`src/rtl/rc_ladder_pkg.sv`:
```
// Shared types and helpers for the RC ladder filter.
// Latency: n/a (declarations only).
// Backpressure: n/a.
package rc_ladder_pkg;

    typedef enum logic {
        BUFFERED = 1'b0,
        LOADED   = 1'b1
    } mode_t;

    typedef enum logic [1:0] {
        IDLE   = 2'd0,
        UPDATE = 2'd1,
        OUTPUT = 2'd2
    } state_t;

    // Smallest shift that keeps the coupled ladder's explicit update stable.
    localparam int MIN_LOADED_SHIFT = 2;

    // Working width for saturation; callers sign-extend into it.
    localparam int SAT_W = 32;

    // Clamp a wide signed value to the signed range of a dw-bit word.
    function automatic logic signed [SAT_W-1:0] sat_dw(input logic signed [SAT_W-1:0] x,
                                                       input int dw);
        logic signed [SAT_W-1:0] hi;
        logic signed [SAT_W-1:0] lo;
        hi = $signed((SAT_W'(1) << (dw - 1)) - SAT_W'(1));
        lo = -hi - SAT_W'(1);
        if (x > hi) begin
            return hi;
        end else if (x < lo) begin
            return lo;
        end else begin
            return x;
        end
    endfunction

endpackage

```
`src/rtl/rc_ladder_filter_alu.sv`:
```
// Single-node forward-Euler update: new b from neighbours a (left) and c (right).
// Latency: purely combinational.
// Backpressure: none; the caller decides when the result is committed.
module rc_node_alu
    import rc_ladder_pkg::*;
#(
    parameter int DW      = 16,
    parameter int SHIFT_W = 4
) (
    input  logic signed [DW-1:0]      a,
    input  logic signed [DW-1:0]      b,
    input  logic signed [DW-1:0]      c,
    input  logic                      last,
    input  mode_t                     mode,
    input  logic        [SHIFT_W-1:0] ks,
    output logic signed [DW-1:0]      b_new
);

    // Three guard bits hold a - 2b + c and b + step without wrap.
    localparam int EW = DW + 3;

    logic signed [EW-1:0]      a_x;
    logic signed [EW-1:0]      b_x;
    logic signed [EW-1:0]      c_x;
    logic signed [EW-1:0]      d;
    logic signed [EW-1:0]      step;
    logic signed [EW-1:0]      sum;
    logic        [SHIFT_W-1:0] ks_eff;

    // Difference, floor-shifted gain and saturated accumulate.
    always_comb begin
        a_x = {{3{a[DW-1]}}, a};
        b_x = {{3{b[DW-1]}}, b};
        c_x = {{3{c[DW-1]}}, c};

        ks_eff = ks;
        if (mode == LOADED && ks < SHIFT_W'(MIN_LOADED_SHIFT)) begin
            ks_eff = SHIFT_W'(MIN_LOADED_SHIFT);
        end

        if (mode == LOADED && !last) begin
            d = a_x - (b_x <<< 1) + c_x;
        end else begin
            d = a_x - b_x;
        end

        // Arithmetic shift floors toward -inf; huge shifts leave only the sign.
        step  = d >>> ks_eff;
        sum   = b_x + step;
        b_new = DW'(sat_dw(SAT_W'(sum), DW));
    end

endmodule

```
`src/rtl/rc_ladder_filter.sv`:
```
// Time-multiplexed fixed-point RC ladder (buffered cascade or loaded ladder), one node per cycle.
// Latency: accept at edge t, out_valid sampled high at edge t+STAGES+1; one sample per STAGES+2 cycles.
// Backpressure: in_ready only in IDLE; out_valid/out_data held until out_ready; clr drops the sample.
module rc_ladder_filter
    import rc_ladder_pkg::*;
#(
    parameter int DW      = 16,
    parameter int STAGES  = 3,
    parameter int SHIFT_W = 4
) (
    input  logic                   clk,
    input  logic                   rst_n,
    input  logic                   clr,
    input  logic                   mode,
    input  logic [SHIFT_W-1:0]     k_shift,
    input  logic                   in_valid,
    output logic                   in_ready,
    input  logic [DW-1:0]          in_data,
    output logic                   out_valid,
    input  logic                   out_ready,
    output logic [DW-1:0]          out_data,
    output logic [STAGES*DW-1:0]   node_taps,
    output logic                   busy
);

    localparam int IDX_W = (STAGES > 1) ? $clog2(STAGES) : 1;

    state_t                    state_q;
    state_t                    state_d;
    logic [IDX_W-1:0]          idx_q;
    logic [STAGES-1:0][DW-1:0] node_q;
    logic signed [DW-1:0]      in_q;
    logic signed [DW-1:0]      prev_old_q;
    logic signed [DW-1:0]      out_q;
    mode_t                     mode_q;
    logic [SHIFT_W-1:0]        ks_q;

    logic signed [DW-1:0]      alu_a;
    logic signed [DW-1:0]      alu_b;
    logic signed [DW-1:0]      alu_c;
    logic signed [DW-1:0]      alu_new;
    logic                      last_idx;
    logic                      accept;

    assign node_taps = node_q;
    assign out_data  = out_q;

    // Next state and handshake outputs; clr wins and hides both handshakes.
    always_comb begin
        state_d   = state_q;
        in_ready  = 1'b0;
        out_valid = 1'b0;
        busy      = 1'b0;
        accept    = 1'b0;
        case (state_q)
            IDLE: begin
                in_ready = 1'b1;
                if (in_valid) begin
                    accept  = 1'b1;
                    state_d = UPDATE;
                end
            end
            UPDATE: begin
                busy = 1'b1;
                if (last_idx) begin
                    state_d = OUTPUT;
                end
            end
            OUTPUT: begin
                busy      = 1'b1;
                out_valid = 1'b1;
                if (out_ready) begin
                    state_d = IDLE;
                end
            end
            default: state_d = IDLE;
        endcase
        if (clr) begin
            state_d   = IDLE;
            accept    = 1'b0;
            in_ready  = 1'b0;
            out_valid = 1'b0;
        end
    end

    // State register.
    always_ff @(posedge clk or negedge rst_n) begin
        if (!rst_n) begin
            state_q <= IDLE;
        end else begin
            state_q <= state_d;
        end
    end

    // Operand select: left neighbour is the input or the saved old value, right is still old.
    always_comb begin
        alu_a = (idx_q == '0) ? in_q : prev_old_q;
        alu_b = '0;
        alu_c = '0;
        for (int j = 0; j < STAGES; j++) begin
            if (idx_q == IDX_W'(j)) begin
                alu_b = node_q[j];
            end
        end
        for (int j = 0; j < STAGES - 1; j++) begin
            if (idx_q == IDX_W'(j)) begin
                alu_c = node_q[j+1];
            end
        end
        last_idx = (idx_q == IDX_W'(STAGES - 1));
    end

    rc_node_alu #(
        .DW      (DW),
        .SHIFT_W (SHIFT_W)
    ) u_alu (
        .a     (alu_a),
        .b     (alu_b),
        .c     (alu_c),
        .last  (last_idx),
        .mode  (mode_q),
        .ks    (ks_q),
        .b_new (alu_new)
    );

    // Sample latch, node register file and output register.
    always_ff @(posedge clk or negedge rst_n) begin
        if (!rst_n) begin
            node_q     <= '0;
            in_q       <= '0;
            prev_old_q <= '0;
            out_q      <= '0;
            idx_q      <= '0;
            mode_q     <= BUFFERED;
            ks_q       <= '0;
        end else if (clr) begin
            node_q     <= '0;
            prev_old_q <= '0;
            out_q      <= '0;
            idx_q      <= '0;
        end else begin
            if (accept) begin
                in_q   <= in_data;
                mode_q <= mode_t'(mode);
                ks_q   <= k_shift;
                idx_q  <= '0;
            end
            if (state_q == UPDATE) begin
                for (int j = 0; j < STAGES; j++) begin
                    if (idx_q == IDX_W'(j)) begin
                        node_q[j] <= alu_new;
                    end
                end
                // Old value of this node is the left neighbour of the next one.
                prev_old_q <= alu_b;
                if (last_idx) begin
                    out_q <= alu_new;
                end else begin
                    idx_q <= idx_q + IDX_W'(1);
                end
            end
        end
    end

endmodule

```
`config.mk`:
```
export PLATFORM = asap7
export DESIGN_NAME = rc_ladder_filter
export DESIGN_NICKNAME = d
export VERILOG_FILES = /design/src/rtl/rc_ladder_pkg.sv /design/src/rtl/rc_ladder_filter_alu.sv /design/src/rtl/rc_ladder_filter.sv
export SDC_FILE = /design/constraint.sdc
export NUM_CORES = 1
export LEC_CHECK = 0
export BUFFER_PORTS_ARGS = -buffer_cell BUFx2_ASAP7_75t_R
export CAP_MARGIN = 20
export CORE_MARGIN = 0.75
export CORE_UTILIZATION = 60
export CORNER = WC
export CTS_BUF_LIST = BUFx8_ASAP7_75t_R
export DETAILED_ROUTE_END_ITERATION = 8
export GPL_TIMING_DRIVEN = 0
export PLACE_DENSITY = 0.81
export REMOVE_ABC_BUFFERS = 1
export SLEW_MARGIN = 20
export SYNTH_ARGS = -nofsm -noshare
export SYNTH_HDL_FRONTEND = slang
export SYNTH_SLANG_ARGS = --single-unit
```
`constraint.sdc`:
```
# times in ps, capacitances in fF
create_clock -name clk -period 2580 [get_ports clk]
set_clock_uncertainty 15 [all_clocks]
set_input_delay 516 -clock clk [delete_from_list [all_inputs] [get_ports clk]]
set_output_delay 516 -clock clk [all_outputs]
set_load 5 [all_outputs]
```
==> impl_metrics.yaml, run 1 <==
status:
  status: "complete, no violations"
worst_setup_path:
  cp_slowest_cell: "FAx1"
  worstPathRequired_ps: 2617
  crit_path_frequent_cell: "AO221x1"
  crit_type: "register to register"
  cp_max_fo: 18
  end_kind: "register"
  start_kind: "register"
  arrival_ps: 1818
  cpPeakStageDelay_ps: 202
global_route:
  grt_first_pass_wirelength_um: 5500
  grt_use_m3: 0.281
  gr-usage-m2: 0.349
  grt_max_degree: 38
  busiest_layer: "M2"
  grt_pass1_vias: 10700
  grt.overflow.total: 0
  m4_usage: 0.0245
  grt_usage: 0.138
clock_network:
  cts_tree: "done"
  clkSlewWorstSetupHoldPaths_ps: 32
  holdBufCountCts: 0
  cts_root_buf: "BUFx8"
  postCtsSetupRepairBufs: 0
  cts_buffers: 9
  cts.sinks: 89
  cts_resized: 0
  cts_max_level: 3
  clock_latency_ps: 84
  cts_buffer_depth: 2
synthesis:
  yosysSeqAreaShare: 0.215
  async_flop_share: 1.00
  syn_area_um2: 157
  ys_ff_latch: 89
  yosysWarnings: 1
  ys_types: 52
  synth_flop_cell: "DFFASRHQNx1"
  avgSynthCellArea_um2: 0.127
  synthCells: 1237
power_and_ir_drop:
  power_density_nw_per_um2: 2710
  peakVddDrop_v: 0.00113
  finalPower_mw: 0.457
  p_leak_nw: 1700
route:
  drc: 0
  drt_first_pass_iters: 4
  ant_nets: 0
  vias_per_cell: 8.38
  drt_iter0_markers: 355
  routed-via-count: 12300
  wl_um: 3580
  avgRoutedWirePerCell_um: 2.44
floorplan:
  die_h_um: 17.7
  initial_utilization: 0.609
  num_rows: 59
  die_w_um: 17.7
  die-area_um2: 312
  io_pins: 93
  core_um2: 257
timing:
  rsz0062_at_grt: "no"
  max_slew_margin: 0.194
  period_needed_ps: 1781
  setup_viol: 0
  fin_crit_sh: 0.690
  max_freq_ghz: 0.561
  tightest_slew_ps: 258
  drv_slew: 0
  setup-tns-final_ps: 0
  hold_violations: 0
cells_and_area:
  finalNetCount: 1390
  n_antenna_cell: 0
  drive_gt1_frac: 0.395
  syn_to_final_growth_pct: 7.74
placed_design:
  routabilityCongestion: 0.578
  place.port_buffers: 92
  hpwl_um: 2900
min_path:
  hp-class: "register to register"
job:
  cap_viol_max_count: 0
## Yosys cell counts, types with 2 or more instances
| cell | count | share of area |
|---|---|---|
| AND4x1 | 9 | 0.0059 |
| AO221x1 | 20 | 0.019 |
| XOR2x2 | 20 | 0.020 |
| OAI21x1 | 23 | 0.017 |
| INVx3 | 2 | 0.00093 |
| OR3x1 | 57 | 0.032 |
| INVx1 | 93 | 0.026 |
| AO22x2 | 4 | 0.0037 |
| AND3x1 | 60 | 0.034 |
| BUFx2 | 98 | 0.046 |
| AO32x1 | 8 | 0.0060 |
| BUFx6f | 5 | 0.0047 |
| OR5x1 | 3 | 0.0022 |
| AOI221x1 | 8 | 0.010 |
| AND5x1 | 2 | 0.0015 |
| OA211x2 | 72 | 0.054 |
| FAx1 | 19 | 0.025 |
| OA21x2 | 45 | 0.029 |
| INVx2 | 14 | 0.0052 |
| OA31x2 | 18 | 0.025 |
| OR4x1 | 11 | 0.0072 |
| AO211x2 | 14 | 0.021 |
| AOI211x1 | 14 | 0.016 |
| NAND2x1 | 101 | 0.056 |
| AO22x1 | 3 | 0.0025 |
| OR2x2 | 31 | 0.017 |
| NAND2x2 | 2 | 0.0019 |
| AND2x2 | 48 | 0.027 |
| MAJx2 | 29 | 0.024 |
| OAI22x1 | 14 | 0.013 |
| NOR3x1 | 6 | 0.0061 |
| AOI21x1 | 30 | 0.022 |
| XNOR2x1 | 4 | 0.0045 |
| DFFASRHQNx1 | 89 | 0.22 |
| BUFx3 | 12 | 0.0067 |
| XNOR2x2 | 56 | 0.057 |
| AO21x1 | 95 | 0.053 |
| NAND3x1 | 10 | 0.010 |
| BUFx12f | 2 | 0.0034 |
| NOR2x1 | 50 | 0.028 |
| OA22x2 | 4 | 0.0037 |
| AO31x2 | 16 | 0.024 |
| AO21x2 | 7 | 0.0046 |
## through the flow
| step | instances | cell area, um2 | hold slack (ps) | util | worst slack (ps) |
|---|---|---|---|---|---|
| 2_1_floorplan | 1207 | 151 | 64.0 | - | 786 |
| 3_3_place_gp | 1417 | 161 | 66.2 | 0.626 | 518 |
| 3_5_place_dp | 1452 | 166 | 67.5 | 0.646 | 832 |
| 4_1_cts | 1468 | 169 | 67.2 | 0.656 | 823 |
| 5_1_grt | 1468 | 169 | 68.6 | 0.656 | 761 |
| 6_report | 1468 | 169 | 67.1 | 0.656 | 799 |
## cells in the final DEF (no fill, tap or decap), drive strengths merged, types with 23 or more instances in the layout
master / instances
BUF: 137
INV: 114
NAND2: 103
AO21: 102
DFFASRHQN: 89
TIEHI: 89
OA211: 72
AND3: 60
XNOR2: 60
OR3: 57
NOR2: 50
AND2: 49
OA21: 45
OR2: 32
AOI21: 30
MAJ: 29
OAI21: 23
## layout make-up
type	instances	area, um2
multi-input combinational	920	108
fill	1373	88.4
sequential	89	33.7
clock buffer	10	1.75
clock inverter	6	0.933
tie	89	3.89
timing repair buffer	127	11.7
inverter	109	5.04
tap	118	3.44
## critical path: cells and delay by family (launching register included)
kind / cells / cell delay, ps
AO/OA/AOI/OAI: 13 / 683
buffers and inverters: 7 / 310
adder cells (fa/ha/maj): 2 / 253
AND/OR/NAND/NOR: 5 / 238
flip-flops: 1 / 118
XOR/XNOR: 2 / 109
## registers in the layout, summed over array words and instances (netlist names)
signal and flops:
state_q 2, ks_q 4, in_q 16, mode_q 1
prev_old_q 16, idx_q 2, node_taps 48
## cell families after synthesis
family / Yosys count / synth area share
compound gates: 399 / 0.328
simple gates: 392 / 0.231
buf+inv: 227 / 0.0932
flops: 89 / 0.215
xor+xnor: 81 / 0.0834
fa+ha+maj: 48 / 0.0491
other cells: 1 / 0.000279
## where the power goes
| group | internal [mW] | total [mW] | leakage [nW] | switching, mW |
|---|---|---|---|---|
| combinational | 0.184 | 0.388 | 1470 | 0.203 |
| clock | 0.0118 | 0.0257 | 46.0 | 0.0139 |
| sequential | 0.0356 | 0.0431 | 186 | 0.00728 |
## routing by layer
metal	part of all wire	wire length [um]
M7	0	0
M6	0	0
M2	0.37	1310
M5	0.017	60
M4	0.13	450
M3	0.49	1760
## worst paths after layout
check | start | depth (start not counted) | slack, ps | end
worst max-delay path | idx_q[0]$_DFF_PN0_ | 29 | 799 | node_taps[30]$_DFFE_PN0P_
worst min register to register | node_taps[43]$_DFFE_PN0P_ | 1 | 67 | node_taps[43]$_DFFE_PN0P_
max in group asynchronous | rst_n | 2 | 2028 | prev_old_q[3]$_DFFE_PN0P_
min in group asynchronous | rst_n | 1 | 419 | node_taps[47]$_DFFE_PN0P_
worst min-delay path | node_taps[43]$_DFFE_PN0P_ | 1 | 67 | node_taps[43]$_DFFE_PN0P_
worst max register to register | idx_q[0]$_DFF_PN0_ | 29 | 799 | node_taps[30]$_DFFE_PN0P_
Power figures use the tool's default switching activity.
==> run 2, diff against run 1 <==
--- a/config.mk
+++ b/config.mk
@@ -8,7 +8,7 @@
 export BUFFER_PORTS_ARGS = -buffer_cell BUFx2_ASAP7_75t_R
 export CAP_MARGIN = 20
 export CORE_MARGIN = 0.75
-export CORE_UTILIZATION = 60
+export CORE_UTILIZATION = 57
 export CORNER = WC
 export CTS_BUF_LIST = BUFx8_ASAP7_75t_R
 export DETAILED_ROUTE_END_ITERATION = 8
==> constraint.sdc (replaced) <==
# times in ps, capacitances in fF
create_clock -name clk -period 1625 [get_ports clk]
set_clock_uncertainty 15 [all_clocks]
set_input_delay 325 -clock clk [delete_from_list [all_inputs] [get_ports clk]]
set_output_delay 325 -clock clk [all_outputs]
set_load 5 [all_outputs]
==> impl_metrics.yaml, run 2 (synthesis gave the netlist of run 1 again) <==
floorplan:
  num_rows: 61
  die-area_um2: 327
  initial_utilization: 0.576
  die_w_um: 18.1
  die_h_um: 18.1
  core_um2: 272
  io_pins: 93
worst_setup_path:
  cp_max_fo: 10
  crit_type: "register to register"
  cp_slowest_cell: "DFFASRHQNx1"
  end_kind: "register"
  cpPeakStageDelay_ps: 113
  worstPathRequired_ps: 1655
  path_delay_family: "compound AO/OA/AOI/OAI gates"
  start_kind: "register"
  arrival_ps: 1616
  path_buf_inv: 7
clock_network:
  cts_buffers: 9
  cts_resized: 0
  clkSlewWorstSetupHoldPaths_ps: 29
  cts_max_level: 3
  clock_latency_ps: 85
  cts_buffer_depth: 2
  cts_root_buf: "BUFx8"
  holdBufCountCts: 0
  cts_tree: "done"
  cts.sinks: 89
placed_design:
  routabilityCongestion: 0.591
  place.port_buffers: 92
  hpwl_um: 2910
power_and_ir_drop:
  power.net_switching_mw: 0.356
  p_leak_nw: 1720
  clkPwrFrac: 0.054
  seq_power_share: 0.094
  peakVddDrop_v: 0.00174
  power_density_nw_per_um2: 4270
  finalPower_mw: 0.727
  switching_share: 0.489
  p_int_mw: 0.370
  combPwrFrac: 0.852
timing:
  hold_violations: 0
  period_needed_ps: 1586
  drv_slew: 0
  max_freq_ghz: 0.631
  tightest_slew_ps: 242
  setup_viol: 0
  fin_crit_sh: 0.976
  max_slew_margin: 0.243
  setup-tns-final_ps: 0
job:
  cap_viol_max_count: 0
status:
  status: "complete, no violations"
min_path:
  hp-class: "register to register"
cells_and_area:
  final_cell_mix: "101 x NAND2x1, 99 x BUFx2, 94 x AO21x1, 92 x INVx1"
  n_antenna_cell: 0
  finalNetCount: 1405
  drive_gt1_frac: 0.401
  final_common_cell: "NAND2x1"
  largest_reg_flops: 48
  syn_to_final_growth_pct: 8.78
route:
  drt_first_pass_iters: 4
  avgRoutedWirePerCell_um: 2.42
  drc: 0
  ant_nets: 0
  routed-via-count: 12300
  wl_um: 3600
  drt_iter0_markers: 354
  vias_per_cell: 8.30
global_route:
  grt_usage: 0.133
  grt.overflow.total: 0
  grt_max_degree: 36
  grt_first_pass_wirelength_um: 5560
  grt_pass1_vias: 10900
==> run 2: path summary, 6_finish.rpt <==
kind,from,end,slack (ps),cells past startpoint
min in group asynchronous,rst_n,ks_q[1]$_DFFE_PN0P_,233,1
worst min register to register,node_taps[43]$_DFFE_PN0P_,node_taps[43]$_DFFE_PN0P_,67,1
max in group asynchronous,rst_n,prev_old_q[12]$_DFFE_PN0P_,1195,3
worst min-delay path,node_taps[43]$_DFFE_PN0P_,node_taps[43]$_DFFE_PN0P_,67,1
worst max-delay path,idx_q[0]$_DFF_PN0_,node_taps[28]$_DFFE_PN0P_,39,31
worst max register to register,idx_q[0]$_DFF_PN0_,node_taps[28]$_DFFE_PN0P_,39,31
==> run 2: repair_timing <==
action	CTS	global route
pin swaps	1	5
endpoints found under the setup margin	9	9
setup buffers	1	10
hold endpoints to repair	0	0
==> run 2: routing by layer <==
| layer | global-route usage | up-vias | routed length [um] |
|---|---|---|---|
| M6 | 0 | 0 | 0 |
| M7 | 0 | - | 0 |
| M2 | 0.323 | 6801 | 1280 |
| M4 | 0.0290 | 102 | 457 |
| M1 | - | 4454 | - |
| M5 | 0.0243 | 0 | 80 |
| M3 | 0.273 | 988 | 1790 |
==> run 2: metrics by stage <==
step | hold WS (ps) | worst slack [ps] | utilization | std cells | cell area, um2
finish | 67.1 | 39.5 | 0.626 | 1487 | 170
global route | 69.1 | -0.499 | 0.626 | 1487 | 170
CTS | 67.4 | 15.4 | 0.622 | 1475 | 169
detailed placement | 67.6 | -38.8 | 0.612 | 1458 | 167
global placement | 66.8 | -429 | 0.592 | 1421 | 161
floorplan | 64.0 | -169 | - | 1207 | 151
==> run 2: power by group through the flow <==
stage | combinational [mW] | clock, mW | sequential [mW]
final | 0.620 | 0.0391 | 0.0683
after global routing | 0.643 | 0.0406 | 0.0690
after floorplan | 0.531 | 0 | 0.0685
after CTS | 0.612 | 0.0392 | 0.0682
after global placement | 0.599 | 0 | 0.0703
after detailed placement | 0.609 | 0 | 0.0690
==> run 2: area by class of cell <==
class                   instances  area (um2)
tie cells                      89        3.89
multi-input cells             920         108
repair buffers                142        13.1
fillers                      1372         102
clock buffers                  10        1.75
inverters                     109        5.04
well taps                     122        3.56
clock inverters                 6        1.02
flip-flops and latches         89        33.7
==> run 2: worst reg2reg max path, delay by kind of cell, from the launching register on <==
kind                       cells  stage delay, ps
xor gates and xnor gates       2             120
and+or+nand+nor                4             143
AOI/OAI and AO/OA             14             736
buffers and inverters          7             254
DFF                            1             113
adders and majority gates      4             168
==> run 3, diff against run 2 <==
--- a/config.mk
+++ b/config.mk
@@ -5,6 +5,7 @@
 export SDC_FILE = /design/constraint.sdc
 export NUM_CORES = 1
 export LEC_CHECK = 0
+export ABC_AREA = 1
 export BUFFER_PORTS_ARGS = -buffer_cell BUFx2_ASAP7_75t_R
 export CAP_MARGIN = 20
 export CORE_MARGIN = 0.75
==> impl_metrics.yaml, run 3 <==
status:
  status: "complete, no violations"
clock_network:
  holdBufCountCts: 0
  cts_buffer_depth: 2
  clkSlewWorstSetupHoldPaths_ps: 28
  cts.sinks: 89
  clock_latency_ps: 82
  cts_resized: 0
  cts_root_buf: "BUFx8"
  cts_tree: "done"
  cts_buffers: 9
  cts_max_level: 3
route:
  drt_iter0_markers: 254
  ant_nets: 0
  drc: 0
  wl_um: 3770
  vias_per_cell: 7.49
  routed-via-count: 12600
  drt_first_pass_iters: 5
  avgRoutedWirePerCell_um: 2.24
cells_and_area:
  finalNetCount: 1602
  drive_gt1_frac: 0.232
  final_cell_mix: "222 x INVx1, 162 x AOI21x1, 127 x NAND2x1, 123 x NOR2x1, 117 x OAI21x1"
  syn_to_final_growth_pct: 9.81
  largest_reg_flops: 48
  final_common_cell: "INVx1"
  n_antenna_cell: 0
  stdcell_area_um2: 175
worst_setup_path:
  cp_slowest_cell: "FAx1"
  path_delay_family: "compound AO/OA/AOI/OAI gates"
  arrival_ps: 1583
  r2r_cells: 38
  end_kind: "register"
  cpPeakStageDelay_ps: 120
  reg2reg_from: "idx_q[1]$_DFF_PN0_"
  worstPathRequired_ps: 1655
  cp_max_fo: 6
  rr_endpoint: "node_taps[28]$_DFFE_PN0P_"
  start_kind: "register"
  r2r_setup_slack_ps: 72
  crit_type: "register to register"
  worstSetupPathDepth: 38
  path_buf_inv: 10
synthesis:
  synthSimpleGateAreaFrac: 0.305
  ys_ff_latch: 89
  syn_area_um2: 159
  async_flop_share: 1.00
  synthCells: 1395
  yosysTopAreaCell: "DFFASRHQNx1"
  synth.most_common_cell: "INVx1"
  yosysTopAreaCellShare: 0.212
  avgSynthCellArea_um2: 0.114
  synth_comb_area_leader: "compound AO/OA/AOI/OAI gates"
  synth_common_cells: "230 x INVx1, 162 x AOI21x1, 127 x NAND2x1"
  synthAdderAreaFrac: 0.0261
  synth_compound_area_frac: 0.316
  synth_area_leaders: "DFFASRHQNx1 21%, AOI21x1 12%, OAI21x1 8.6%"
  yosysSeqAreaShare: 0.212
  yosysWarnings: 1
  synth_flop_cell: "DFFASRHQNx1"
  synth-xor-area-share: 0.0293
  ys_types: 44
global_route:
  grt_usage: 0.141
  grt.overflow.total: 0
  grt_pass1_vias: 11300
  grt_first_pass_wirelength_um: 5830
  grt_max_degree: 39
floorplan:
  die_w_um: 18.2
  core_um2: 275
  num_rows: 61
  die-area_um2: 331
  initial_utilization: 0.578
  die_h_um: 18.2
  io_pins: 93
timing:
  max_freq_ghz: 0.644
  max_slew_margin: 0.261
  rsz0062_at_grt: "no"
  setup_viol: 0
  period_needed_ps: 1553
  hold_violations: 0
  worst_slack_ps: 71.6
  hold_ws_ps: 86.6
  tightest_slew_ps: 236
  fin_crit_sh: 0.956
  setup-tns-final_ps: 0
  drv_slew: 0
job:
  cap_viol_max_count: 0
min_path:
  hp-start: "node_taps[11]$_DFFE_PN0P_"
  whs_endpoint: "node_taps[11]$_DFFE_PN0P_"
  hold_depth: 2
  hp-class: "register to register"
placed_design:
  hpwl_um: 3100
  routabilityCongestion: 0.625
  dpl_cell_area_um2: 172
  dp_slack_ps: 35.0
  place.port_buffers: 92
[run 3: changes by cell type after synthesis, sizes merged, moves of 27 or more]
cell	previous run	this run
MAJ	29	2
AND2	49	105
OR3	57	7
OA211	72	3
INV	109	244
OAI21	23	117
AOI21	30	162
XNOR2	60	3
BUF	118	71
NAND2	103	138
NOR2	50	131
[run 3: layout make-up]
cell class | instances | area (um2)
fill | 1457 | 100
clock inverter | 6 | 0.700
clock buffer | 10 | 1.75
tie | 89 | 3.89
tap | 122 | 3.56
timing repair buffer | 134 | 12.4
sequential | 89 | 33.7
inverter | 244 | 11.1
multi-input combinational | 990 | 107
[run 3: logic make-up (layout without fill, tap and decap cells)]
family          count (synthesis)  in the layout
simple gates                  491            491
compound gates                449            449
buf+inv                       315            394
flops                          89             89
xor+xnor                       29             29
fa+ha+maj                      21             21
other cells                     1             89
[run 3: how the worst max path moves through the flow]
stage                        from                        end  slack (ps)
2_1_floorplan  idx_q[0]$_DFF_PN0_  node_taps[40]$_DFFE_PN0P_        -108
3_3_place_gp   idx_q[0]$_DFF_PN0_  node_taps[44]$_DFFE_PN0P_        -347
3_5_place_dp   idx_q[1]$_DFF_PN0_  node_taps[28]$_DFFE_PN0P_          35
4_1_cts        idx_q[1]$_DFF_PN0_  node_taps[28]$_DFFE_PN0P_          29
5_1_grt        idx_q[1]$_DFF_PN0_  node_taps[28]$_DFFE_PN0P_           2
6_report       idx_q[1]$_DFF_PN0_  node_taps[28]$_DFFE_PN0P_          72
[run 3: timing repair]
item / 4_1_cts / 5_1_grt
endpoints found under the setup margin: 0 / 15
hold endpoints to repair: 0 / 0
setup buffers: 0 / 5
[run 3: metal layers]
layer | wire length, um | global-route usage
M6 | 0 | 0
M3 | 1930 | 0.298
M5 | 76 | 0.0250
M7 | 0 | 0
M2 | 1330 | 0.337
M4 | 443 | 0.0256
[run 3: tightest hold or removal path, cell delays in order, from the launching register on]
cell	delay, ps
DFFASRHQNx1	84
AND2x2	32
AOI21x1	11
[run 3: stage by stage]
stage / utilization / cells
6_report: 0.635 / 1684
5_1_grt: 0.635 / 1684
4_1_cts: 0.634 / 1679
3_5_place_dp: 0.625 / 1663
3_3_place_gp: 0.605 / 1626
2_1_floorplan: - / 1412
Power of run 3 is left out: the tool's default activity adds up to more than one toggle a clock period on the data nets, which glitch-free logic cannot reach.
